<file path="src/rtl/bg_pkg.sv">
// Shared constants and types for the background scroll reader.
// Image geometry, offset bus type and layer encoding.
package bg_pkg;

  localparam int IMG_W    = 640;
  localparam int IMG_H    = 480;
  localparam int ADDR_W   = 19;
  localparam int COLOR_W  = 8;
  localparam int SCREEN_W = 640;

  typedef logic [$clog2(SCREEN_W)-1:0] offset_t;

  typedef enum logic {
    COPY1 = 1'b0,
    COPY2 = 1'b1
  } layer_e;

endpackage

</file>
<file path="src/rtl/bg_addr_gen.sv">
// Frame-latched offset shadows and stage-1 address generation: layer select,
// column/row arithmetic with saturation and outside detection, shift-add ROM address.
module bg_addr_gen #(
  parameter int IMG_W  = bg_pkg::IMG_W,
  parameter int IMG_H  = bg_pkg::IMG_H,
  parameter int ADDR_W = bg_pkg::ADDR_W
) (
  input  logic              i_clk,
  input  logic              i_rst_n,
  input  logic              i_frame_start,
  input  logic [9:0]        i_pixel_x,
  input  logic [9:0]        i_pixel_y,
  input  logic              i_pixel_active,
  input  logic [9:0]        i_back1_x,
  input  logic [9:0]        i_back1_y,
  input  logic [9:0]        i_back2_x,
  input  logic [9:0]        i_back2_y,
  input  logic [9:0]        i_back1_skip_x,
  input  logic [9:0]        i_back2_skip_x,
  output logic [ADDR_W-1:0] o_rom_addr,
  output logic              o_layer,
  output logic              o_outside
);
  import bg_pkg::*;

  offset_t          r_b1x, r_b1y, r_b2x, r_b2y, r_b1skip, r_b2skip;
  logic [ADDR_W-1:0] r_rom_addr;
  layer_e           w_layer;
  logic [10:0]      w_col_raw;
  logic [10:0]      w_col;
  logic [10:0]      w_row;
  logic             w_outside;
  logic [ADDR_W-1:0] w_addr;

  // row * IMG_W as a sum of shifted rows, one term per set bit of IMG_W
  function automatic logic [ADDR_W-1:0] mul_img_w(input logic [10:0] row);
    logic [ADDR_W-1:0] acc;
    acc = '0;
    for (int b = 0; b < ADDR_W; b++) begin
      if (IMG_W[b]) acc = acc + (ADDR_W'(row) << b);
    end
    return acc;
  endfunction

  always_ff @(posedge i_clk or negedge i_rst_n) begin
    if (!i_rst_n) begin
      r_b1x    <= '0;
      r_b1y    <= '0;
      r_b2x    <= '0;
      r_b2y    <= '0;
      r_b1skip <= '0;
      r_b2skip <= '0;
    end else if (i_frame_start) begin
      r_b1x    <= i_back1_x;
      r_b1y    <= i_back1_y;
      r_b2x    <= i_back2_x;
      r_b2y    <= i_back2_y;
      r_b1skip <= i_back1_skip_x;
      r_b2skip <= i_back2_skip_x;
    end
  end

  always_comb begin
    w_layer   = (i_pixel_x >= r_b1x) ? COPY1 : COPY2;
    w_col_raw = '0;
    w_row     = '0;
    w_outside = 1'b0;
    if (w_layer == COPY1) begin
      w_col_raw = {1'b0, i_pixel_x} - {1'b0, r_b1x} + {1'b0, r_b1skip};
      w_row     = {1'b0, i_pixel_y} - {1'b0, r_b1y};
      w_outside = (i_pixel_y < r_b1y);
    end else begin
      w_col_raw = {1'b0, i_pixel_x} - {1'b0, r_b2x} + {1'b0, r_b2skip};
      w_row     = {1'b0, i_pixel_y} - {1'b0, r_b2y};
      w_outside = (i_pixel_x < r_b2x) || (i_pixel_y < r_b2y);
    end
    if (w_row >= 11'(IMG_H)) w_outside = 1'b1;
    w_col  = (w_col_raw >= 11'(IMG_W)) ? 11'(IMG_W - 1) : w_col_raw;
    w_addr = w_outside ? '0 : mul_img_w(w_row) + ADDR_W'(w_col);
  end

  // Blanking pixels leave the address untouched so the ROM sees no spurious reads
  always_ff @(posedge i_clk or negedge i_rst_n) begin
    if (!i_rst_n)            r_rom_addr <= '0;
    else if (i_pixel_active) r_rom_addr <= w_addr;
  end

  assign o_rom_addr = r_rom_addr;
  assign o_layer    = w_layer;
  assign o_outside  = w_outside;

endmodule

</file>
<file path="src/rtl/background_scroll_reader.sv">
// Background scroll read path: scan position -> ROM address -> aligned colour.
// Optional colour-key transparency output enabled by macro BG_COLORKEY_EN.
module background_scroll_reader #(
  parameter int IMG_W   = bg_pkg::IMG_W,
  parameter int IMG_H   = bg_pkg::IMG_H,
  parameter int ADDR_W  = bg_pkg::ADDR_W,
  parameter int COLOR_W = bg_pkg::COLOR_W,
  parameter int ROM_LAT = 1
`ifdef BG_COLORKEY_EN
  ,
  parameter logic [COLOR_W-1:0] KEY_COLOR = COLOR_W'(8'hE3)
`endif
) (
  input  logic               pixelClOCK,
  input  logic               RESETn,
  input  logic               frameStart,
  input  logic [9:0]         pixelX,
  input  logic [9:0]         pixelY,
  input  logic               pixelActive,
  input  logic [9:0]         BACK1X,
  input  logic [9:0]         BACK1Y,
  input  logic [9:0]         BACK2X,
  input  logic [9:0]         BACK2Y,
  input  logic [9:0]         BACK1SKIPX,
  input  logic [9:0]         BACK2SKIPX,
  output logic [ADDR_W-1:0]  romAddr,
  input  logic [COLOR_W-1:0] romData,
  output logic [COLOR_W-1:0] bgColor,
  output logic               bgValid,
  output logic               bgLayer
`ifdef BG_COLORKEY_EN
  ,
  output logic               bgOpaque
`endif
);
  import bg_pkg::*;

  logic               w_layer;
  logic               w_outside;
  logic [ROM_LAT:0]   r_act_d;
  logic [ROM_LAT:0]   r_layer_d;
  logic [ROM_LAT:0]   r_out_d;
  logic [COLOR_W-1:0] r_color;
  logic               r_valid;
  logic               r_layer;
  logic               w_show;

  bg_addr_gen #(
    .IMG_W  (IMG_W),
    .IMG_H  (IMG_H),
    .ADDR_W (ADDR_W)
  ) u_addr_gen (
    .i_clk          (pixelClOCK),
    .i_rst_n        (RESETn),
    .i_frame_start  (frameStart),
    .i_pixel_x      (pixelX),
    .i_pixel_y      (pixelY),
    .i_pixel_active (pixelActive),
    .i_back1_x      (BACK1X),
    .i_back1_y      (BACK1Y),
    .i_back2_x      (BACK2X),
    .i_back2_y      (BACK2Y),
    .i_back1_skip_x (BACK1SKIPX),
    .i_back2_skip_x (BACK2SKIPX),
    .o_rom_addr     (romAddr),
    .o_layer        (w_layer),
    .o_outside      (w_outside)
  );

  // Stage 0 captures alongside romAddr; the last stage lines up with romData
  always_ff @(posedge pixelClOCK or negedge RESETn) begin
    if (!RESETn) begin
      r_act_d   <= '0;
      r_layer_d <= '0;
      r_out_d   <= '0;
    end else begin
      r_act_d[0]   <= pixelActive;
      r_layer_d[0] <= w_layer;
      r_out_d[0]   <= w_outside;
      for (int i = 1; i <= ROM_LAT; i++) begin
        r_act_d[i]   <= r_act_d[i-1];
        r_layer_d[i] <= r_layer_d[i-1];
        r_out_d[i]   <= r_out_d[i-1];
      end
    end
  end

  assign w_show = r_act_d[ROM_LAT] && !r_out_d[ROM_LAT];

  always_ff @(posedge pixelClOCK or negedge RESETn) begin
    if (!RESETn) begin
      r_color <= '0;
      r_valid <= 1'b0;
      r_layer <= 1'b0;
    end else begin
      r_color <= w_show ? romData : '0;
      r_valid <= r_act_d[ROM_LAT];
      r_layer <= r_layer_d[ROM_LAT];
    end
  end

  assign bgColor = r_color;
  assign bgValid = r_valid;
  assign bgLayer = r_layer;

`ifdef BG_COLORKEY_EN
  logic r_opaque;

  always_ff @(posedge pixelClOCK or negedge RESETn) begin
    if (!RESETn) r_opaque <= 1'b0;
    else         r_opaque <= w_show && (romData != KEY_COLOR);
  end

  assign bgOpaque = r_opaque;
`endif

endmodule

</file>
<file path="config.mk">
export PLATFORM = ihp-sg13g2
export DESIGN_NAME = background_scroll_reader
export DESIGN_NICKNAME = d
export VERILOG_FILES = /design/src/rtl/bg_pkg.sv /design/src/rtl/bg_addr_gen.sv /design/src/rtl/background_scroll_reader.sv
export SDC_FILE = /design/constraint.sdc
export NUM_CORES = 1
export LEC_CHECK = 0
export BUFFER_PORTS_ARGS = -buffer_cell sg13g2_buf_2
export CAP_MARGIN = 10
export CORE_MARGIN = 22
export CORE_UTILIZATION = 51
export DETAILED_ROUTE_END_ITERATION = 6
export HOLD_SLACK_MARGIN = 0.12
export PLACE_DENSITY = 0.81
export RECOVER_POWER = 100
export SYNTH_ARGS = -nofsm -noshare
export SYNTH_HDL_FRONTEND = slang
export SYNTH_SLANG_ARGS = --single-unit
export TNS_END_PERCENT = 10
</file>
<file path="constraint.sdc">
create_clock -name pixelClOCK -period 7.2 [get_ports pixelClOCK]
set_input_delay 1.44 -clock pixelClOCK [delete_from_list [all_inputs] [get_ports pixelClOCK]]
set_output_delay 1.44 -clock pixelClOCK [all_outputs]
set_load 0.02 [all_outputs]
</file>
<file path="ihp-sg13g2_excerpts/config.mk">
# Excerpt of ihp-sg13g2/config.mk
# A value set with ?= is a default, which the design's own settings replace.
export DONT_USE_CELLS += \
sg13g2_lgcp_1 \
sg13g2_sighold \
sg13g2_slgcp_1 \
sg13g2_dfrbp_2
export CORE_MARGIN ?= 17.5
export PLACE_DENSITY ?= 0.65
export MIN_ROUTING_LAYER    ?= Metal2
export MAX_ROUTING_LAYER    ?= Metal5
</file>
<file path="ihp-sg13g2_excerpts/tech.lef">
# Excerpt of ihp-sg13g2/lef/sg13g2_tech.lef
LAYER Metal2
  TYPE ROUTING ;
  DIRECTION VERTICAL ;
  PITCH 0.48 ;
  WIDTH 0.20 ;
END Metal2
LAYER Metal3
  TYPE ROUTING ;
  DIRECTION HORIZONTAL ;
  PITCH 0.42 ;
  WIDTH 0.20 ;
END Metal3
LAYER Metal4
  TYPE ROUTING ;
  DIRECTION VERTICAL ;
  PITCH 0.48 ;
  WIDTH 0.20 ;
END Metal4
LAYER Metal5
  TYPE ROUTING ;
  DIRECTION HORIZONTAL ;
  PITCH 0.42 ;
  WIDTH 0.20 ;
END Metal5
# Excerpt of ihp-sg13g2/lef/sg13g2_stdcell.lef
SITE CoreSite
  CLASS CORE ;
  SIZE 0.48 BY 3.78 ;
END CoreSite
</file>
<file path="ihp-sg13g2_excerpts/setRC.tcl">
# Excerpt of ihp-sg13g2/setRC.tcl
# Resistance in kohm and capacitance in pF, per um of wire. Final timing uses extracted values instead.
set_layer_rc -layer Metal2 -resistance 2.53519E-03 -capacitance 1.69121E-04
set_layer_rc -layer Metal3 -resistance 1.54329E-03 -capacitance 1.82832E-04
set_layer_rc -layer Metal4 -resistance 6.31424E-04 -capacitance 1.66454E-04
set_layer_rc -layer Metal5 -resistance 6.84051E-04 -capacitance 8.57431E-05
set_wire_rc -signal -resistance 2.07259E-03 -capacitance 1.73072E-04
set_wire_rc -clock -resistance 2.48603E-03 -capacitance 1.44812E-04
</file>
<file path="ihp-sg13g2_excerpts/cells.lib">
/* An excerpt, not the whole library; the values are those that the flow read. Cells: for some kinds
   of gate, the type with the most instances after synthesis of run 1. It also covers part of the
   worst setup path after layout of run 1. Delay tables are given for some arcs of that path, cut to
   the rows and columns near its slews and loads. Of an arc's conditions, only those that set its
   delay on the path are kept. The other tables are samples, cut to their first index points. Other
   cells, attributes and tables are omitted. */
/* ihp-sg13g2/lib/sg13g2_stdcell_typ_1p20V_25C.lib */
library (sg13g2_stdcell_typ_1p20V_25C) {
  delay_model : table_lookup;
  capacitive_load_unit (1,pf);
  leakage_power_unit : "1pW";
  time_unit : "1ns";
  voltage_unit : "1V";
  input_threshold_pct_fall : 50;
  input_threshold_pct_rise : 50;
  nom_temperature : 25;
  nom_voltage : 1.2;
  output_threshold_pct_fall : 50;
  output_threshold_pct_rise : 50;
  slew_lower_threshold_pct_fall : 20;
  slew_lower_threshold_pct_rise : 20;
  slew_upper_threshold_pct_fall : 80;
  slew_upper_threshold_pct_rise : 80;
  operating_conditions (sg13g2_stdcell_typ_1p20V_25C) {
    process : 1;
    temperature : 25;
    voltage : 1.2;
  }
  lu_table_template (TIMING_DELAY_7x7ds1) {
    variable_1 : input_net_transition;
    variable_2 : total_output_net_capacitance;
  }
  power_lut_template (passive_POWER_7x1ds1) {
    variable_1 : input_transition_time;
  }
  cell (sg13g2_a221oi_1) {
    area : 14.5152;
    pin (Y) {
      direction : "output";
      function : "!((A1*A2)+(B1*B2)+C1)";
      timing () {
        related_pin : "B2";
        timing_sense : negative_unate;
        timing_type : combinational;
        when : "(A1 * !A2 * B1 * !C1)";
        cell_rise (TIMING_DELAY_7x7ds1) {
          index_1 ("0.0186, 0.0966");
          index_2 ("0.001, 0.0234");
          values ( \
            "0.107336, 0.3069", \
            "0.136267, 0.33759" \
          );
        }
      }
    }
    pin (A1) {
      direction : "input";
      capacitance : 0.00296655;
      rise_capacitance : 0.00294125;
      fall_capacitance : 0.00299185;
    }
    pin (A2) {
      direction : "input";
      capacitance : 0.00300247;
      rise_capacitance : 0.00305076;
      fall_capacitance : 0.00295419;
    }
    pin (B1) {
      direction : "input";
      capacitance : 0.00292453;
      rise_capacitance : 0.00291621;
      fall_capacitance : 0.00293285;
    }
    pin (B2) {
      direction : "input";
      capacitance : 0.00302059;
      rise_capacitance : 0.00308525;
      fall_capacitance : 0.00295594;
    }
    pin (C1) {
      direction : "input";
      capacitance : 0.0028559;
      rise_capacitance : 0.00293337;
      fall_capacitance : 0.00277843;
    }
  }
  cell (sg13g2_buf_1) {
    area : 7.2576;
    pin (X) {
      direction : "output";
      function : "A";
      timing () {
        related_pin : "A";
        timing_sense : positive_unate;
        timing_type : combinational;
        cell_fall (TIMING_DELAY_7x7ds1) {
          index_1 ("0.0186, 0.0966");
          index_2 ("0.001, 0.0234");
          values ( \
            "0.0526983, 0.107891", \
            "0.0854813, 0.142136" \
          );
        }
      }
    }
    pin (A) {
      direction : "input";
      capacitance : 0.00226339;
      rise_capacitance : 0.00229273;
      fall_capacitance : 0.00223405;
    }
  }
  cell (sg13g2_dfrbpq_1) {
    area : 48.9888;
    cell_leakage_power : 510.516;
    pin (Q) {
      direction : "output";
      function : "IQ";
    }
    pin (CLK) {
      direction : "input";
      capacitance : 0.00276968;
      rise_capacitance : 0.00296935;
      fall_capacitance : 0.00253673;
      internal_power () {
        rise_power (passive_POWER_7x1ds1) {
          index_1 ("0.0186, 0.0966");
          values ( \
            "0.0110468, 0.0106605" \
          );
        }
      }
    }
    pin (D) {
      direction : "input";
      capacitance : 0.00141962;
      rise_capacitance : 0.00140953;
      fall_capacitance : 0.00142972;
    }
    pin (RESET_B) {
      direction : "input";
      capacitance : 0.00508666;
      rise_capacitance : 0.00509659;
      fall_capacitance : 0.00507838;
    }
    ff (IQ,IQN) {
      clear : "RESET_B'";
      clocked_on : "CLK";
      next_state : "D";
    }
  }
  cell (sg13g2_inv_1) {
    area : 5.4432;
    pin (Y) {
      direction : "output";
      function : "!(A)";
      timing () {
        related_pin : "A";
        timing_sense : negative_unate;
        timing_type : combinational;
        cell_fall (TIMING_DELAY_7x7ds1) {
          index_1 ("0.0966, 0.174, 0.3294");
          index_2 ("0.001, 0.0234, 0.039, 0.0648");
          values ( \
            "0.0396842, 0.11785, 0.155482, 0.21366", \
            "0.0504068, 0.151895, 0.196172, 0.259858", \
            "0.0639681, 0.20284, 0.259958, 0.33725" \
          );
        }
      }
    }
    pin (A) {
      direction : "input";
      capacitance : 0.00286745;
      rise_capacitance : 0.0029192;
      fall_capacitance : 0.00281571;
    }
  }
  cell (sg13g2_mux2_1) {
    area : 18.144;
    pin (X) {
      direction : "output";
      function : "(!S*A0)+(S*A1)";
      timing () {
        related_pin : "S";
        timing_sense : negative_unate;
        timing_type : combinational;
        when : "(A0 * !A1)";
        cell_rise (TIMING_DELAY_7x7ds1) {
          index_1 ("0.0186, 0.0966");
          index_2 ("0.001, 0.0234, 0.039");
          values ( \
            "0.115562, 0.184804, 0.228487", \
            "0.148863, 0.218209, 0.261906" \
          );
        }
      }
    }
    pin (A0) {
      direction : "input";
      capacitance : 0.00278055;
      rise_capacitance : 0.00282301;
      fall_capacitance : 0.00273808;
    }
    pin (A1) {
      direction : "input";
      capacitance : 0.00288461;
      rise_capacitance : 0.0029269;
      fall_capacitance : 0.00284232;
    }
    pin (S) {
      direction : "input";
      capacitance : 0.00505031;
      rise_capacitance : 0.00509659;
      fall_capacitance : 0.00500403;
    }
  }
  cell (sg13g2_nand2_1) {
    area : 7.2576;
    cell_leakage_power : 81.2456;
    pin (Y) {
      direction : "output";
      function : "!(A*B)";
    }
    pin (A) {
      direction : "input";
      capacitance : 0.00288593;
      rise_capacitance : 0.00292764;
      fall_capacitance : 0.00284422;
    }
    pin (B) {
      direction : "input";
      capacitance : 0.00297812;
      rise_capacitance : 0.00309603;
      fall_capacitance : 0.0028602;
    }
  }
  cell (sg13g2_nand4_1) {
    area : 10.8864;
    pin (Y) {
      direction : "output";
      function : "!(A*B*C*D)";
      timing () {
        related_pin : "D";
        timing_sense : negative_unate;
        timing_type : combinational;
        cell_fall (TIMING_DELAY_7x7ds1) {
          index_1 ("0.0186, 0.0966");
          index_2 ("0.001, 0.0234");
          values ( \
            "0.0829563, 0.26089", \
            "0.108794, 0.289985" \
          );
        }
      }
    }
    pin (A) {
      direction : "input";
      capacitance : 0.00287103;
      rise_capacitance : 0.00290247;
      fall_capacitance : 0.00283958;
    }
    pin (B) {
      direction : "input";
      capacitance : 0.00301034;
      rise_capacitance : 0.00310698;
      fall_capacitance : 0.00291369;
    }
    pin (C) {
      direction : "input";
      capacitance : 0.00302907;
      rise_capacitance : 0.00313842;
      fall_capacitance : 0.00291972;
    }
    pin (D) {
      direction : "input";
      capacitance : 0.00299934;
      rise_capacitance : 0.00312127;
      fall_capacitance : 0.00287742;
    }
  }
  cell (sg13g2_nor2_1) {
    area : 7.2576;
    cell_leakage_power : 82.9235;
    pin (Y) {
      direction : "output";
      function : "!(A+B)";
      timing () {
        related_pin : "B";
        timing_sense : negative_unate;
        timing_type : combinational;
        cell_fall (TIMING_DELAY_7x7ds1) {
          index_1 ("0.0186, 0.0966, 0.174");
          index_2 ("0.001, 0.0234, 0.039");
          values ( \
            "0.0219387, 0.0737406, 0.108211", \
            "0.0431965, 0.119781, 0.157191", \
            "0.0545436, 0.154157, 0.198188" \
          );
        }
      }
    }
    pin (A) {
      direction : "input";
      capacitance : 0.00304068;
      rise_capacitance : 0.00301218;
      fall_capacitance : 0.00306918;
    }
    pin (B) {
      direction : "input";
      capacitance : 0.00291906;
      rise_capacitance : 0.00299277;
      fall_capacitance : 0.00284534;
    }
  }
  cell (sg13g2_o21ai_1) {
    area : 9.072;
    cell_leakage_power : 126.64;
    pin (Y) {
      direction : "output";
      function : "!((A1+A2)*B1)";
    }
    pin (A1) {
      direction : "input";
      capacitance : 0.00337155;
      rise_capacitance : 0.00346418;
      fall_capacitance : 0.00327892;
    }
    pin (A2) {
      direction : "input";
      capacitance : 0.0033406;
      rise_capacitance : 0.00352754;
      fall_capacitance : 0.00315366;
    }
    pin (B1) {
      direction : "input";
      capacitance : 0.00320963;
      rise_capacitance : 0.00329962;
      fall_capacitance : 0.00311964;
    }
  }
  cell (sg13g2_or3_1) {
    area : 12.7008;
    pin (X) {
      direction : "output";
      function : "(A+B+C)";
      timing () {
        related_pin : "B";
        timing_sense : positive_unate;
        timing_type : combinational;
        cell_rise (TIMING_DELAY_7x7ds1) {
          index_1 ("0.0966, 0.174");
          index_2 ("0.001, 0.0234");
          values ( \
            "0.100845, 0.168181", \
            "0.126526, 0.195142" \
          );
        }
      }
    }
    pin (A) {
      direction : "input";
      capacitance : 0.00259423;
      rise_capacitance : 0.00260481;
      fall_capacitance : 0.00258366;
    }
    pin (B) {
      direction : "input";
      capacitance : 0.00252763;
      rise_capacitance : 0.00256438;
      fall_capacitance : 0.00249088;
    }
    pin (C) {
      direction : "input";
      capacitance : 0.00240308;
      rise_capacitance : 0.00249939;
      fall_capacitance : 0.00230678;
    }
  }
  cell (sg13g2_xnor2_1) {
    area : 14.5152;
    cell_leakage_power : 194.767;
    pin (Y) {
      direction : "output";
      function : "!(A^B)";
    }
    pin (A) {
      direction : "input";
      capacitance : 0.00562179;
      rise_capacitance : 0.00565498;
      fall_capacitance : 0.0055886;
    }
    pin (B) {
      direction : "input";
      capacitance : 0.00508831;
      rise_capacitance : 0.00510961;
      fall_capacitance : 0.00506701;
    }
  }
}
</file>
== The excerpt's cells in the synthesized netlist of run 1 ==
{| class="wikitable"
|+ Instances and area
! cell type !! number !! area (um^2)
|-
| o21ai_1 || 111 || 1007.0
|-
| nand2_1 || 111 || 805.6
|-
| dfrbpq_1 || 95 || 4653.9
|-
| xnor2_1 || 84 || 1219.3
|-
| nor2_1 || 75 || 544.3
|-
| buf_1 || 54 || 391.9
|-
| mux2_1 || 53 || 961.6
|-
| inv_1 || 52 || 283.0
|-
| a221oi_1 || 27 || 391.9
|-
| nand4_1 || 19 || 206.8
|-
| or3_1 || 8 || 101.6
|-
| other types (24) || 394 || 4076.0
|-
| total || 1083 || 14643.1
|}

== Slew, load and delay along the final worst setup path of run 1 ==
Loads are pin plus wire capacitance. Wire resistance can move a delay away from a plain table lookup.

* Path type: input-to-reg
* Arrival at the input port: 1.4400 ns

{| class="wikitable"
|+ Arc by arc
! cell type !! pins !! edges !! input wire delay (ns) !! input slew (ns) !! load capacitance (pF) !! cell delay (ns) !! arrival at the output (ns)
|-
| buf_1 || A to X || rise to rise || 0.0001 || 0.0002 || 0.0371 || 0.1452 || 1.5853
|-
| inv_1 || A to Y || rise to fall || 0.0004 || 0.1562 || 0.0278 || 0.1561 || 1.7418
|-
| a221oi_1 || A2 to Y || fall to rise || 0.0003 || 0.1144 || 0.0134 || 0.2648 || 2.0069
|-
| nand3_1 || A to Y || rise to fall || 0.0002 || 0.2266 || 0.0077 || 0.1469 || 2.1540
|-
| a221oi_1 || C1 to Y || fall to rise || 0.0001 || 0.1152 || 0.0219 || 0.2561 || 2.4102
|-
| or2_1 || A to X || rise to rise || 0.0005 || 0.3281 || 0.0332 || 0.2480 || 2.6586
|-
| inv_1 || A to Y || rise to fall || 0.0004 || 0.1415 || 0.0167 || 0.1101 || 2.7692
|-
| buf_1 || A to X || fall to fall || 0.0001 || 0.0847 || 0.0232 || 0.1364 || 2.9056
|-
| buf_1 || A to X || fall to fall || 0.0002 || 0.0788 || 0.0221 || 0.1310 || 3.0369
|-
| mux2_1 || S to X || fall to rise || 0.0002 || 0.0771 || 0.0132 || 0.1784 || 3.2154
|-
| xnor2_1 || B to Y || rise to rise || 0.0002 || 0.0697 || 0.0360 || 0.2763 || 3.4919
|-
| xnor2_1 || B to Y || rise to rise || 0.0003 || 0.3159 || 0.0193 || 0.2702 || 3.7624
|-
| xnor2_1 || B to Y || rise to rise || 0.0001 || 0.2292 || 0.0075 || 0.1528 || 3.9153
|-
| or3_1 || B to X || rise to rise || 0.0001 || 0.1194 || 0.0043 || 0.1184 || 4.0338
|-
| nand4_1 || D to Y || rise to fall || 0.0000 || 0.0359 || 0.0137 || 0.1899 || 4.2238
|-
| a22oi_1 || B2 to Y || fall to rise || 0.0001 || 0.1814 || 0.0149 || 0.1936 || 4.4175
|-
| nor2_1 || B to Y || rise to fall || 0.0002 || 0.1685 || 0.0037 || 0.0654 || 4.4831
|-
| a221oi_1 || B2 to Y || fall to rise || 0.0000 || 0.0448 || 0.0110 || 0.2060 || 4.6892
|-
| mux2_1 || S to X || rise to fall || 0.0001 || 0.1978 || 0.0040 || 0.2067 || 4.8960
|-
| o21ai_1 || B1 to Y || fall to rise || 0.0000 || 0.0390 || 0.0023 || 0.0371 || 4.9331
|}

* Arrival time: 4.9332 ns
* Data required time: 7.3725 ns
* Path slack: 2.4393 ns

==> impl_results.html, run 1 <==
<table>
<tr><th>Metric</th><th>Value</th></tr>
<tr><th colspan="2">Routing</th></tr>
<tr><td>Routed wire length on Metal3</td><td>13700 um</td></tr>
<tr><td>Count of routing violations after the opening detailed-route iteration</td><td>439</td></tr>
<tr><td>Antenna viol nets, final</td><td>0</td></tr>
<tr><td>Total Routed Length</td><td>30270 um</td></tr>
<tr><td>Metal2 wire length</td><td>15450 um</td></tr>
<tr><td>Via-per-instance ratio</td><td>6.352</td></tr>
<tr><td>Average routed wire per standard cell</td><td>25.06 um</td></tr>
<tr><td>Number of detailed-route iterations in the first pass</td><td>4</td></tr>
<tr><td>Amount of wire on Metal4 after detailed routing</td><td>1105 um</td></tr>
<tr><td>Highest metal used</td><td>Metal5</td></tr>
<tr><td>Routed via count</td><td>7673</td></tr>
<tr><td>Total DRC errors in the routed layout</td><td>0</td></tr>
<tr><th colspan="2">CTS</th></tr>
<tr><td>Number of setup buffers added after CTS</td><td>0</td></tr>
<tr><td>Number of H-tree levels</td><td>4</td></tr>
<tr><td>Sinks on Clock Net</td><td>95</td></tr>
<tr><td>Number of buffers added by the clock tree synthesis step</td><td>17</td></tr>
<tr><td>CTS tree</td><td>done</td></tr>
<tr><td>Clock Tree Buf Depth</td><td>2</td></tr>
<tr><td>Clock latency on the worst-skew pair</td><td>300 ps</td></tr>
<tr><td>Hold buffers post-CTS</td><td>0</td></tr>
<tr><td>Number of gates given a new drive strength after cts</td><td>0</td></tr>
<tr><td>Cell at the root of the clock tree</td><td>buf_8</td></tr>
<tr><td>Clock transition at the registers of the reported paths</td><td>30 ps</td></tr>
<tr><th colspan="2">Hold path</th></tr>
<tr><td>Hold Path Class</td><td>register to register</td></tr>
<tr><td>Hold Path Cell Cnt</td><td>0</td></tr>
<tr><td>Min-Delay Startpoint</td><td>r_out_d[0]</td></tr>
<tr><td>End point of the most critical hold path</td><td>r_out_d[1]</td></tr>
<tr><th colspan="2">Die</th></tr>
<tr><td>Core Region</td><td>0.02810 mm2</td></tr>
<tr><td>Chip height</td><td>213.5 um</td></tr>
<tr><td>Starting density of the core</td><td>52.11%</td></tr>
<tr><td>Standard-cell rows</td><td>44</td></tr>
<tr><td>Top-level port count</td><td>121</td></tr>
<tr><td>Overall die area</td><td>0.04556 mm2</td></tr>
<tr><td>Tapcells inserted</td><td>0</td></tr>
<tr><td>Horizontal die dimension</td><td>213.5 um</td></tr>
<tr><th colspan="2">Cells and area</th></tr>
<tr><td>Register Area</td><td>0.004654 mm2</td></tr>
<tr><td>Number of fill cells</td><td>1586</td></tr>
<tr><td>Final antenna diode count</td><td>0</td></tr>
<tr><td>Growth of design area from synthesis to finish</td><td>10.42%</td></tr>
<tr><td>Final core utilization</td><td>57.54%</td></tr>
<tr><td>Number of nets in the layout</td><td>1301</td></tr>
<tr><td>Ratio of cells with drive above 1 in the final layout</td><td>9.023%</td></tr>
<tr><td>Multi-input gate area in the final layout</td><td>0.008930 mm2</td></tr>
<tr><th colspan="2">Run</th></tr>
<tr><td>Max Cap Violations</td><td>0</td></tr>
<tr><th colspan="2">Timing</th></tr>
<tr><td>Worst-case clock skew</td><td>5.220 ps</td></tr>
<tr><td>Transition time at the pin with the least slew margin</td><td>471.4 ps</td></tr>
<tr><td>Final setup viols</td><td>0</td></tr>
<tr><td>Slew margin rel.</td><td>81.20%</td></tr>
<tr><td>Setup TNS</td><td>0 ps</td></tr>
<tr><td>Unrepaired setup endpoints after global routing</td><td>no</td></tr>
<tr><td>Worst hold margin</td><td>192.0 ps</td></tr>
<tr><td>Final critical delay including setup and external delays</td><td>4761 ps</td></tr>
<tr><td>Max-fanout violation count</td><td>1</td></tr>
<tr><td>Maximum clock frequency</td><td>210.1 MHz</td></tr>
<tr><td>Number of max-slew violations in the final report</td><td>0</td></tr>
<tr><td>Endpoints failing hold</td><td>0</td></tr>
<tr><td>Final WS setup</td><td>2439 ps</td></tr>
<tr><td>Final period utilization</td><td>66.12%</td></tr>
<tr><th colspan="2">Logic synthesis</th></tr>
<tr><td>Cell area after technology mapping</td><td>0.01464 mm2</td></tr>
<tr><td>Top cells by area in the synthesized netlist</td><td>dfrbpq_1 32%, xnor2_1 8.3%, o21ai_1 6.9%</td></tr>
<tr><td>Cell count after synthesis</td><td>1083</td></tr>
<tr><td>Synthesized area per cell</td><td>13.52 um2</td></tr>
<tr><td>Warnings from Yosys</td><td>1</td></tr>
<tr><td>Cell accounting for the most synthesized area</td><td>dfrbpq_1</td></tr>
<tr><td>Share of the yosys chip area belonging to registers</td><td>31.78%</td></tr>
<tr><td>Top-area cell type share of the netlist area</td><td>31.78%</td></tr>
<tr><td>Mapped Nets</td><td>1175</td></tr>
<tr><td>Yosys cell types</td><td>35</td></tr>
<tr><td>Post-synthesis sequential element count</td><td>95</td></tr>
<tr><th colspan="2">Critical path</th></tr>
<tr><td>Critical path type</td><td>primary input to register</td></tr>
<tr><td>Maximum fanout along the worst path</td><td>8</td></tr>
<tr><td>Critical-path cell list</td><td>buf_1 &gt; inv_1 &gt; a221oi_1 &gt; nand3_1 &gt; a221oi_1 &gt; or2_1 &gt; inv_1 &gt; buf_1 &gt; buf_1 &gt; mux2_1 &gt; xnor2_1 &gt; xnor2_1 &gt; xnor2_1 &gt; or3_1 &gt; nand4_1 &gt; a22oi_1 &gt; nor2_1 &gt; a221oi_1 &gt; mux2_1 &gt; o21ai_1</td></tr>
<tr><td>CP peak stage delay</td><td>280 ps</td></tr>
<tr><td>Worst EP arrival</td><td>4930 ps</td></tr>
<tr><td>Kind of end point of the critical path</td><td>register</td></tr>
<tr><td>Number of buffers and inverters on the critical path</td><td>5</td></tr>
<tr><td>Worst setup path startpoint</td><td>pixelX[9]</td></tr>
<tr><td>Worst setup slack for register-to-register paths</td><td>3640 ps</td></tr>
<tr><td>Worst reg2reg startpoint</td><td>u_addr_gen.r_b1x[8]</td></tr>
<tr><td>Required time at the worst-slack endpoint</td><td>7370 ps</td></tr>
<tr><td>Reg-to-Reg End</td><td>u_addr_gen.o_rom_addr[17]</td></tr>
<tr><td>Dominant delay contributor by cell family on the critical path</td><td>compound AO/OA/AOI/OAI gates</td></tr>
<tr><td>Number of cell instances on the worst register-to-register path</td><td>19</td></tr>
<tr><td>Critical-path top delay cell</td><td>xnor2_1</td></tr>
<tr><td>Nature of the critical path startpoint</td><td>primary input</td></tr>
<tr><th colspan="2">Run status</th></tr>
<tr><td>Violations in the final reports</td><td>max-fanout violations</td></tr>
<tr><td>Result of the run</td><td>finished with violations</td></tr>
<tr><th colspan="2">Global route</th></tr>
<tr><td>Maximum number of pins on one net before global-route repair</td><td>17</td></tr>
<tr><td>First-pass GRT wire length</td><td>47580 um</td></tr>
<tr><td>GRT Overall Usage</td><td>8.885%</td></tr>
<tr><td>Total overflow reported by the global router</td><td>0</td></tr>
<tr><td>Antenna violations before repair</td><td>0</td></tr>
<tr><td>Via count of the first global-routing pass</td><td>7545</td></tr>
<tr><th colspan="2">Placed design</th></tr>
<tr><td>Routability congestion estimate from global placement</td><td>0.5467</td></tr>
<tr><td>Pre-CTS WS</td><td>2347 ps</td></tr>
<tr><td>HPWL after detailed placement</td><td>24930 um</td></tr>
<tr><td>Count of input and output buffers</td><td>120</td></tr>
<tr><th colspan="2">Pwr</th></tr>
<tr><td>Peak supply drop</td><td>2.653 mV</td></tr>
<tr><td>Power density of the placed cells</td><td>133.1 mW/mm2</td></tr>
<tr><td>Pleak</td><td>0.8311 uW</td></tr>
</table>
==> kinds of logic (layout without fill, tap and decap cells) <==
group / after synthesis / in the layout / synth area share (%)
AO/OA/AOI/OAI: 257 / 257 / 17.86
XOR/XNOR: 104 / 104 / 10.31
buffers and inverters: 137 / 262 / 7.236
flip-flops: 95 / 95 / 31.78
multiplexers: 53 / 53 / 6.567
AND/OR/NAND/NOR: 437 / 437 / 26.24
==> worst max path at each step <==
stage / endpoint / slack (ps) / cells after the start
final: u_addr_gen.o_rom_addr[17] / 2440 / 20
after global routing: u_addr_gen.o_rom_addr[17] / 2080 / 20
after CTS: u_addr_gen.o_rom_addr[17] / 2660 / 21
after detailed placement: u_addr_gen.o_rom_addr[17] / 2350 / 21
after global placement: u_addr_gen.o_rom_addr[17] / 2510 / 21
after floorplan: u_addr_gen.o_rom_addr[17] / 3280 / 18
==> synth_stat cells <==
library cell  count
a21oi_2           1
buf_2            16
nand2_1         111
and4_1            2
and2_1           26
nor3_2            1
a221oi_1         27
nor4_2            1
nand4_1          19
buf_4             8
nor4_1           12
a21oi_1          69
nor3_1           24
inv_1            52
dfrbpq_1         95
or4_1             3
or3_1             8
nand2b_1         39
nor2_1           75
o21ai_1         111
nor2b_2           1
buf_8             4
xor2_1           20
inv_2             1
or2_1            20
a21o_1           24
and3_1           15
nor2b_1          36
inv_4             2
buf_1            54
mux2_1           53
xnor2_1          84
nand3b_1          7
nand3_1          37
a22oi_1          25
==> layout by cell type, fill, tap and decap left out, types with 25 or more instances in the layout <==
cell type,synthesis,final
nand2_1,111,111
o21ai_1,111,111
buf_1,54,102
dfrbpq_1,95,95
buf_2,16,87
xnor2_1,84,84
nor2_1,75,75
a21oi_1,69,69
inv_1,52,55
mux2_1,53,53
nand2b_1,39,39
nand3_1,37,37
nor2b_1,36,36
a221oi_1,27,27
and2_1,26,26
a22oi_1,25,25
==> state kept, by name, indices dropped and copies added, names as in the netlist <==
signal,cells
bgColor,8
r_act_d,2
u_addr_gen.r_b1x,10
u_addr_gen.r_b1skip,10
r_out_d,2
bgLayer,1
u_addr_gen.r_b2skip,10
u_addr_gen.r_b2x,10
u_addr_gen.o_rom_addr,19
bgValid,1
u_addr_gen.r_b2y,10
u_addr_gen.r_b1y,10
r_layer_d,2
==> power by group <==
part	switching [uW]	internal (uW)
Sequential	38.9	810
Combinational	484	324
Clock	160	333
Total	683	1470
==> per-stage QoR <==
step	cell area (um2)	power [uW]	instances
floorplan	14640	1465	1083
CTS	16240	2165	1208
detailed placement	15490	1662	1190
global route	16170	2271	1208
global placement	15490	1641	1190
finish	16170	2151	1208
==> worst register-to-register path, delay by kind of cell, from the launching register on <==
family	cells	stage delay, ps
compound gates	5	880
xor+xnor	4	830
buf+inv	3	380
flops	1	200
mux	2	390
simple gates	5	780
==> routing by layer <==
layer | vias to the layer above | global-route usage [%]
Metal5 | - | 0
Metal4 | 2 | 0.08849
Metal3 | 212 | 14.56
Metal2 | 3410 | 21.68
Metal1 | 4049 | -
==> layout make-up <==
type / count / share of cell area, %
clock buffers: 17 / 4.634
clock inverters: 1 / 0.03366
inverters: 55 / 1.863
flip-flops and latches: 95 / 28.78
repair buffers: 189 / 9.459
multi-input cells: 851 / 55.23
(Power assumes the default switching activity.)
==> inputs of run 2 (changes only) <==
- PLACE_DENSITY: 0.81 -> 0.84
- clock period: 7.2 -> 3.9 ns (I/O delays scaled with it)
==> impl_results.html, run 2 (synthesis gave the netlist of run 1 again) <==
<table>
<tr><th>Metric</th><th>Value</th></tr>
<tr><th colspan="2">Run status</th></tr>
<tr><td>Result of the run</td><td>finished with violations</td></tr>
<tr><td>Violations in the final reports</td><td>max-fanout violations</td></tr>
<tr><th colspan="2">Die</th></tr>
<tr><td>Core Region</td><td>0.02810 mm2 (unchanged)</td></tr>
<tr><td>Tapcells inserted</td><td>0 (unchanged)</td></tr>
<tr><td>Chip height</td><td>213.5 um (unchanged)</td></tr>
<tr><td>Horizontal die dimension</td><td>213.5 um (unchanged)</td></tr>
<tr><td>Top-level port count</td><td>121 (unchanged)</td></tr>
<tr><td>Standard-cell rows</td><td>44 (unchanged)</td></tr>
<tr><td>Starting density of the core</td><td>52.11% (unchanged)</td></tr>
<tr><td>Overall die area</td><td>0.04556 mm2 (unchanged)</td></tr>
<tr><th colspan="2">Critical path</th></tr>
<tr><td>Worst EP arrival</td><td>3770 ps (-1160 ps)</td></tr>
<tr><td>Maximum fanout along the worst path</td><td>8 (unchanged)</td></tr>
<tr><td>Nature of the critical path startpoint</td><td>primary input</td></tr>
<tr><td>Critical path type</td><td>primary input to register</td></tr>
<tr><td>Kind of end point of the critical path</td><td>register</td></tr>
<tr><td>Required time at the worst-slack endpoint</td><td>4080 ps (-3290 ps)</td></tr>
<tr><th colspan="2">Routing</th></tr>
<tr><td>Count of routing violations after the opening detailed-route iteration</td><td>599 (+36%)</td></tr>
<tr><td>Amount of wire on Metal4 after detailed routing</td><td>1393 um (+26%)</td></tr>
<tr><td>Metal2 wire length</td><td>15450 um (about the same)</td></tr>
<tr><td>Number of detailed-route iterations in the first pass</td><td>4 (unchanged)</td></tr>
<tr><td>Routed wire length on Metal3</td><td>13790 um (+0.62%)</td></tr>
<tr><td>Average routed wire per standard cell</td><td>25.09 um (+0.14%)</td></tr>
<tr><td>Via-per-instance ratio</td><td>6.413 (+0.96%)</td></tr>
<tr><td>Total DRC errors in the routed layout</td><td>0 (unchanged)</td></tr>
<tr><td>Antenna viol nets, final</td><td>0 (unchanged)</td></tr>
<tr><td>Total Routed Length</td><td>30640 um (+1.2%)</td></tr>
<tr><td>Routed via count</td><td>7830 (+2.0%)</td></tr>
<tr><th colspan="2">Timing</th></tr>
<tr><td>Final period utilization</td><td>92.06%</td></tr>
<tr><td>Slew margin rel.</td><td>85.58% (+4.4 points)</td></tr>
<tr><td>Setup TNS</td><td>0 ps (unchanged)</td></tr>
<tr><td>Worst-case clock skew</td><td>23.10 ps (+17.88 ps)</td></tr>
<tr><td>Final setup viols</td><td>0 (unchanged)</td></tr>
<tr><td>Max-fanout violation count</td><td>1 (unchanged)</td></tr>
<tr><td>Number of max-slew violations in the final report</td><td>0 (unchanged)</td></tr>
<tr><td>Unrepaired setup endpoints after global routing</td><td>no</td></tr>
<tr><td>Maximum clock frequency</td><td>278.5 MHz</td></tr>
<tr><td>Worst hold margin</td><td>186.3 ps (-5.700 ps)</td></tr>
<tr><td>Final WS setup</td><td>309.8 ps (-2130 ps)</td></tr>
<tr><td>Transition time at the pin with the least slew margin</td><td>361.5 ps (-109.9 ps)</td></tr>
<tr><td>Endpoints failing hold</td><td>0 (unchanged)</td></tr>
<tr><td>Final critical delay including setup and external delays</td><td>3590 ps</td></tr>
<tr><th colspan="2">Hold path</th></tr>
<tr><td>Hold Path Class</td><td>register to register</td></tr>
<tr><th colspan="2">Cells and area</th></tr>
<tr><td>Number of fill cells</td><td>1548 (-2.4%)</td></tr>
<tr><td>Growth of design area from synthesis to finish</td><td>11.14%</td></tr>
<tr><td>Number of flip-flops under the largest register name</td><td>19 (unchanged)</td></tr>
<tr><td>Number of nets in the layout</td><td>1314 (+1.0%)</td></tr>
<tr><td>Most frequent cells in the layout</td><td>115 x buf_1, 111 x nand2_1, 111 x o21ai_1</td></tr>
<tr><td>Register Area</td><td>0.004654 mm2 (unchanged)</td></tr>
<tr><td>Most common library cell in the layout ignoring fill and taps</td><td>buf_1</td></tr>
<tr><td>Final antenna diode count</td><td>0 (unchanged)</td></tr>
<tr><td>Ratio of cells with drive above 1 in the final layout</td><td>9.091% (+0.068 points)</td></tr>
<tr><td>Multi-input gate area in the final layout</td><td>0.008930 mm2 (unchanged)</td></tr>
<tr><th colspan="2">Global route</th></tr>
<tr><td>Maximum number of pins on one net before global-route repair</td><td>17 (unchanged)</td></tr>
<tr><td>Antenna violations before repair</td><td>0 (unchanged)</td></tr>
<tr><td>First-pass GRT wire length</td><td>48190 um (+1.3%)</td></tr>
<tr><td>GRT Overall Usage</td><td>9.017% (+0.13 points)</td></tr>
<tr><td>Via count of the first global-routing pass</td><td>7608 (+0.83%)</td></tr>
<tr><td>Total overflow reported by the global router</td><td>0 (unchanged)</td></tr>
<tr><th colspan="2">CTS</th></tr>
<tr><td>Sinks on Clock Net</td><td>95 (unchanged)</td></tr>
<tr><td>Number of gates given a new drive strength after cts</td><td>0 (unchanged)</td></tr>
<tr><td>Hold buffers post-CTS</td><td>0 (unchanged)</td></tr>
<tr><td>Clock latency on the worst-skew pair</td><td>310 ps (about the same)</td></tr>
<tr><td>Clock Tree Buf Depth</td><td>2 (unchanged)</td></tr>
<tr><td>Clock transition at the registers of the reported paths</td><td>30 ps (about the same)</td></tr>
<tr><td>CTS tree</td><td>done</td></tr>
<tr><td>Number of H-tree levels</td><td>4 (unchanged)</td></tr>
<tr><td>Number of setup buffers added after CTS</td><td>0 (unchanged)</td></tr>
<tr><td>Cell at the root of the clock tree</td><td>buf_8</td></tr>
<tr><td>Number of buffers added by the clock tree synthesis step</td><td>17 (unchanged)</td></tr>
<tr><th colspan="2">Pwr</th></tr>
<tr><td>Power density of the placed cells</td><td>245.1 mW/mm2 (+84%)</td></tr>
<tr><td>Pleak</td><td>0.8305 uW (about the same)</td></tr>
<tr><td>Peak supply drop</td><td>5.175 mV (+95%)</td></tr>
<tr><th colspan="2">Placed design</th></tr>
<tr><td>Count of input and output buffers</td><td>120 (unchanged)</td></tr>
<tr><td>HPWL after detailed placement</td><td>25300 um (+1.5%)</td></tr>
<tr><td>Pre-CTS WS</td><td>93.36 ps (-2254 ps)</td></tr>
<tr><td>Routability congestion estimate from global placement</td><td>0.5402 (-1.2%)</td></tr>
<tr><th colspan="2">Run</th></tr>
<tr><td>Max Cap Violations</td><td>0 (unchanged)</td></tr>
</table>
## run 2: layer usage
| metal | share of wire (%) | vias up | global-route usage [%] |
|---|---|---|---|
| Metal2 | 50 | 3484 | 22.39 |
| Metal3 | 45 | 271 | 14.34 |
| Metal5 | 0.0098 | - | 0 |
| Metal4 | 4.5 | 2 | 0.2753 |
| Metal1 | - | 4073 | - |
## run 2: critical path: stages
cell and delay, ps:
buf_1 120, buf_1 130, a221oi_1 290, a221oi_1 210
or2_1 190, inv_4 60, buf_1 170, buf_1 200
nor4_1 90, nor4_1 280, nand2_1 200, nand4_1 90
nand4_1 210, a22oi_1 210, nor2_1 70, a221oi_1 220
mux2_1 210, o21ai_1 40
## run 2: worst paths after layout
path | depth (start not counted) | slack [ps] | start | end
worst max-delay path | 18 | 310 | pixelX[2] | u_addr_gen.o_rom_addr[17]
worst min-delay path | 0 | 190 | r_layer_d[0] | r_layer_d[1]
worst max register to register | 18 | 670 | u_addr_gen.r_b1x[4] | u_addr_gen.o_rom_addr[17]
worst min register to register | 0 | 190 | r_layer_d[0] | r_layer_d[1]
max in group asynchronous | 4 | 2320 | RESETn | bgColor[7]
min in group asynchronous | 1 | 860 | RESETn | u_addr_gen.r_b2y[8]
## run 2: layout make-up
cell class,instances,area share (%)
clock buffer,17,4.604
clock inverter,1,0.03344
inverter,55,1.918
multi-input combinational,851,54.87
sequential,95,28.60
timing repair buffer,202,9.978
## run 2: power breakdown
| part | switching, uW | internal [uW] | total [uW] |
|---|---|---|---|
| registers | 69.5 | 1500 | 1570 |
| logic | 903 | 610 | 1510 |
| clock network | 295 | 615 | 911 |
## run 2: stage by stage
stage | util [%] | std cells | power, uW | cell area, um2
after floorplan | - | 1083 | 2704 | 14640
after global placement | 55.46 | 1203 | 3044 | 15580
after detailed placement | 55.46 | 1203 | 3085 | 15580
after CTS | 58.14 | 1221 | 4009 | 16340
after global routing | 57.92 | 1221 | 4217 | 16280
final | 57.92 | 1221 | 3990 | 16280
==> inputs of run 3 (changes only) <==
- SYNTH_HIERARCHICAL: unset -> 1
==> impl_results.html, run 3 <==
<table>
<tr><th>Metric</th><th>Value</th></tr>
<tr><th colspan="2">Logic synthesis</th></tr>
<tr><td>Post-synthesis sequential element count</td><td>95 (unchanged)</td></tr>
<tr><td>Predominant post-synthesis flop cell</td><td>dfrbpq_1</td></tr>
<tr><td>Top-area cell type share of the netlist area</td><td>33.37% (+1.6 points)</td></tr>
<tr><td>Most frequent cell after synthesis</td><td>o21ai_1</td></tr>
<tr><td>Top cells by area in the synthesized netlist</td><td>dfrbpq_1 33%, xnor2_1 9.5%, mux2_1 7.5%</td></tr>
<tr><td>Cell accounting for the most synthesized area</td><td>dfrbpq_1</td></tr>
<tr><td>Cell area after technology mapping</td><td>0.01395 mm2 (-4.7%)</td></tr>
<tr><td>Yosys cell types</td><td>38 (+8.6%)</td></tr>
<tr><td>Mapped Nets</td><td>1077 (-8.3%)</td></tr>
<tr><td>Share of the yosys chip area belonging to registers</td><td>33.37% (+1.6 points)</td></tr>
<tr><td>List of most frequent post-synthesis cells</td><td>106 x o21ai_1, 95 x dfrbpq_1, 93 x nand2_1</td></tr>
<tr><td>Warnings from Yosys</td><td>4 (+3)</td></tr>
<tr><td>Synthesized area per cell</td><td>14.16 um2 (+4.7%)</td></tr>
<tr><td>Cell count after synthesis</td><td>985 (-9.0%)</td></tr>
<tr><th colspan="2">Die</th></tr>
<tr><td>Horizontal die dimension</td><td>209.4 um (-1.9%)</td></tr>
<tr><td>Starting density of the core</td><td>51.97% (-0.14 points)</td></tr>
<tr><td>Core Region</td><td>0.02684 mm2 (-4.5%)</td></tr>
<tr><td>Top-level port count</td><td>121 (unchanged)</td></tr>
<tr><td>Standard-cell rows</td><td>43 (-2.3%)</td></tr>
<tr><td>Chip height</td><td>209.4 um (-1.9%)</td></tr>
<tr><td>Tapcells inserted</td><td>0 (unchanged)</td></tr>
<tr><td>Overall die area</td><td>0.04384 mm2 (-3.8%)</td></tr>
<tr><th colspan="2">Timing</th></tr>
<tr><td>Slew margin rel.</td><td>80.79% (-4.8 points)</td></tr>
<tr><td>Worst-case clock skew</td><td>6.180 ps (-16.92 ps)</td></tr>
<tr><td>Maximum clock frequency</td><td>290.7 MHz (+4.4%)</td></tr>
<tr><td>Final period utilization</td><td>88.22% (-3.8 points)</td></tr>
<tr><td>Final WS setup</td><td>459.6 ps (+149.8 ps)</td></tr>
<tr><td>Worst hold margin</td><td>192.5 ps (+6.238 ps)</td></tr>
<tr><td>Number of max-slew violations in the final report</td><td>0 (unchanged)</td></tr>
<tr><td>Final setup viols</td><td>0 (unchanged)</td></tr>
<tr><td>Max-fanout violation count</td><td>1 (unchanged)</td></tr>
<tr><td>Endpoints failing hold</td><td>0 (unchanged)</td></tr>
<tr><td>Transition time at the pin with the least slew margin</td><td>481.6 ps (+120.1 ps)</td></tr>
<tr><td>Unrepaired setup endpoints after global routing</td><td>no</td></tr>
<tr><td>Setup TNS</td><td>0 ps (unchanged)</td></tr>
<tr><td>Final critical delay including setup and external delays</td><td>3440 ps (-149.8 ps)</td></tr>
<tr><th colspan="2">Hold path</th></tr>
<tr><td>Hold Path Cell Cnt</td><td>0 (unchanged)</td></tr>
<tr><td>Min-Delay Startpoint</td><td>r_act_d[0]</td></tr>
<tr><td>Hold Path Class</td><td>register to register</td></tr>
<tr><td>End point of the most critical hold path</td><td>r_act_d[1]</td></tr>
<tr><th colspan="2">Critical path</th></tr>
<tr><td>Required time at the worst-slack endpoint</td><td>4070 ps (about the same)</td></tr>
<tr><td>Maximum fanout along the worst path</td><td>6 (-2)</td></tr>
<tr><td>Critical-path cell list</td><td>buf_1 &gt; xnor2_1 &gt; xnor2_1 &gt; a21oi_1 &gt; a221oi_1 &gt; a221oi_1 &gt; o21ai_1 &gt; a221oi_1 &gt; nor2_1 &gt; mux2_1 &gt; a21oi_1 &gt; buf_1 &gt; buf_1 &gt; a221oi_1 &gt; nand3b_1 &gt; o21ai_1 &gt; nor2_2 &gt; xnor2_1 &gt; o21ai_1</td></tr>
<tr><td>Nature of the critical path startpoint</td><td>primary input</td></tr>
<tr><td>Reg-to-Reg End</td><td>u_addr_gen/o_rom_addr[14]</td></tr>
<tr><td>Worst EP arrival</td><td>3610 ps (-160 ps)</td></tr>
<tr><td>CP peak stage delay</td><td>260 ps (-30 ps)</td></tr>
<tr><td>Critical path type</td><td>primary input to register</td></tr>
<tr><td>Kind of end point of the critical path</td><td>register</td></tr>
<tr><td>Worst setup slack for register-to-register paths</td><td>800 ps (+130 ps)</td></tr>
<tr><td>Number of cell instances on the worst register-to-register path</td><td>18 (unchanged)</td></tr>
<tr><td>Most common cell type on the critical path</td><td>a221oi_1</td></tr>
<tr><td>Worst reg2reg startpoint</td><td>u_addr_gen/r_b2x[4]</td></tr>
<tr><td>Critical-path top delay cell</td><td>o21ai_1</td></tr>
<tr><th colspan="2">Routing</th></tr>
<tr><td>Total Routed Length</td><td>27630 um (-9.8%)</td></tr>
<tr><td>Routed via count</td><td>7019 (-10%)</td></tr>
<tr><td>Average routed wire per standard cell</td><td>24.69 um (-1.6%)</td></tr>
<tr><td>Via-per-instance ratio</td><td>6.273 (-2.2%)</td></tr>
<tr><td>Routed wire length on Metal3</td><td>13260 um (-3.8%)</td></tr>
<tr><td>Antenna viol nets, final</td><td>0 (unchanged)</td></tr>
<tr><td>Highest metal used</td><td>Metal5</td></tr>
<tr><td>Number of detailed-route iterations in the first pass</td><td>4 (unchanged)</td></tr>
<tr><td>Count of routing violations after the opening detailed-route iteration</td><td>416 (-31%)</td></tr>
<tr><td>Amount of wire on Metal4 after detailed routing</td><td>932 um (-33%)</td></tr>
<tr><td>Total DRC errors in the routed layout</td><td>0 (unchanged)</td></tr>
<tr><td>Metal2 wire length</td><td>13390 um (-13%)</td></tr>
<tr><th colspan="2">CTS</th></tr>
<tr><td>Cell at the root of the clock tree</td><td>buf_8</td></tr>
<tr><td>Clock transition at the registers of the reported paths</td><td>30 ps (about the same)</td></tr>
<tr><td>Hold buffers post-CTS</td><td>0 (unchanged)</td></tr>
<tr><td>Clock Tree Buf Depth</td><td>2 (unchanged)</td></tr>
<tr><td>Number of buffers added by the clock tree synthesis step</td><td>17 (unchanged)</td></tr>
<tr><td>Number of gates given a new drive strength after cts</td><td>0 (unchanged)</td></tr>
<tr><td>Number of setup buffers added after CTS</td><td>0 (unchanged)</td></tr>
<tr><td>Sinks on Clock Net</td><td>95 (unchanged)</td></tr>
<tr><td>Clock latency on the worst-skew pair</td><td>300 ps (about the same)</td></tr>
<tr><td>CTS tree</td><td>done</td></tr>
<tr><td>Number of H-tree levels</td><td>4 (unchanged)</td></tr>
<tr><th colspan="2">Global route</th></tr>
<tr><td>Total overflow reported by the global router</td><td>0 (unchanged)</td></tr>
<tr><td>Maximum number of pins on one net before global-route repair</td><td>17 (unchanged)</td></tr>
<tr><td>GRT Overall Usage</td><td>8.396% (-0.62 points)</td></tr>
<tr><td>Via count of the first global-routing pass</td><td>6951 (-8.6%)</td></tr>
<tr><td>First-pass GRT wire length</td><td>43460 um (-9.8%)</td></tr>
<tr><td>Antenna violations before repair</td><td>0 (unchanged)</td></tr>
<tr><th colspan="2">Cells and area</th></tr>
<tr><td>Most common library cell in the layout ignoring fill and taps</td><td>o21ai_1</td></tr>
<tr><td>Number of nets in the layout</td><td>1212 (-7.8%)</td></tr>
<tr><td>Ratio of cells with drive above 1 in the final layout</td><td>10.01% (+0.92 points)</td></tr>
<tr><td>Most frequent cells in the layout</td><td>106 x o21ai_1, 97 x buf_1, 95 x dfrbpq_1</td></tr>
<tr><td>Number of flip-flops under the largest register name</td><td>19 (unchanged)</td></tr>
<tr><td>Growth of design area from synthesis to finish</td><td>10.86%</td></tr>
<tr><td>Final cell count without fillers</td><td>1119 (-8.4%)</td></tr>
<tr><td>Final antenna diode count</td><td>0 (unchanged)</td></tr>
<tr><th colspan="2">Pwr</th></tr>
<tr><td>Total Power</td><td>3797 uW (-4.8%)</td></tr>
<tr><td>Total internal power</td><td>2678 uW (-1.6%)</td></tr>
<tr><td>Clock network fraction of design power</td><td>23.6% (+0.8 points)</td></tr>
<tr><td>Relative contribution of sequential cells to total power</td><td>41.4% (+2.2 points)</td></tr>
<tr><td>Power density of the placed cells</td><td>245.5 mW/mm2 (+0.17%)</td></tr>
<tr><td>Share of power burned in combinational logic</td><td>35.0% (-2.9 points)</td></tr>
<tr><td>Pleak</td><td>0.7982 uW (-3.9%)</td></tr>
<tr><td>Switching power share of the total</td><td>29.45% (-2.3 points)</td></tr>
<tr><td>Sw power</td><td>1118 uW (-12%)</td></tr>
<tr><td>Peak supply drop</td><td>4.331 mV (-16%)</td></tr>
<tr><th colspan="2">Placed design</th></tr>
<tr><td>Pre-CTS WS</td><td>261.7 ps (+168.3 ps)</td></tr>
<tr><td>HPWL after detailed placement</td><td>22990 um (-9.1%)</td></tr>
<tr><td>Total instance count after detailed placement</td><td>1101 (-8.5%)</td></tr>
<tr><td>Count of input and output buffers</td><td>120 (unchanged)</td></tr>
<tr><td>Routability congestion estimate from global placement</td><td>0.5734 (+6.1%)</td></tr>
<tr><th colspan="2">Run</th></tr>
<tr><td>Max Cap Violations</td><td>0 (unchanged)</td></tr>
<tr><th colspan="2">Run status</th></tr>
<tr><td>Result of the run</td><td>finished with violations</td></tr>
<tr><td>Violations in the final reports</td><td>max-fanout violations</td></tr>
</table>
==> run 3: routing by layer <==
layer	vias to the layer above	global-route usage [%]
Metal1	3691	-
Metal2	3148	19.50
Metal3	176	14.46
Metal4	4	0.1605
Metal5	-	0
==> run 3: worst max-delay path: cells and delay by family <==
kind                   cells  cell delay (ps)
buffers and inverters      3              430
AND/OR/NAND/NOR            3              360
AO/OA/AOI/OAI              9             1380
multiplexers               1              210
XOR/XNOR                   3              440
==> run 3: kinds of logic after synthesis <==
logic type             synth area share [%]
AO/OA/AOI/OAI                         17.52
XOR/XNOR                              11.76
buffers and inverters                 7.259
flip-flops                            33.37
multiplexers                          7.831
AND/OR/NAND/NOR                       22.27
==> run 3: area by class of cell <==
cell class / instances / area (um2)
Timing Repair Buffer: 183 / 1484
Clock buffer: 17 / 749.3
Inverter: 53 / 292.1
Multi-Input combinational cell: 770 / 8279
Fill cell: 1494 / 11370
Sequential cell: 95 / 4654
Clock inverter: 1 / 5.443
==> run 3: worst max path at each step <==
stage | start | endpoint | slack [ps] | cells after the start
3_3_place_gp | pixelX[1] | u_addr_gen/o_rom_addr[14] | 330 | 19
6_report | pixelX[1] | u_addr_gen/o_rom_addr[14] | 460 | 19
4_1_cts | pixelX[3] | u_addr_gen/o_rom_addr[14] | 570 | 19
5_1_grt | pixelX[1] | u_addr_gen/o_rom_addr[14] | 170 | 19
3_5_place_dp | pixelX[3] | u_addr_gen/o_rom_addr[14] | 260 | 19
2_1_floorplan | pixelX[7] | u_addr_gen/o_rom_addr[17] | 770 | 21
==> run 3: metrics by stage <==
step                      utilization (%)  instance area, um2
after global placement              55.07               14780
after CTS                           57.88               15530
after global routing                57.62               15460
after detailed placement            55.07               14780
final                               57.62               15460
after floorplan                         -               13950
==> run 3: power groups by stage <==
stage / Sequential, uW / Clock [uW] / Combinational [uW]
finish: 1570 / 895 / 1330
global route: 1590 / 949 / 1460
CTS: 1580 / 910 / 1340
detailed placement: 1590 / 0 / 1330
global placement: 1580 / 0 / 1300
floorplan: 1600 / 0 / 1030
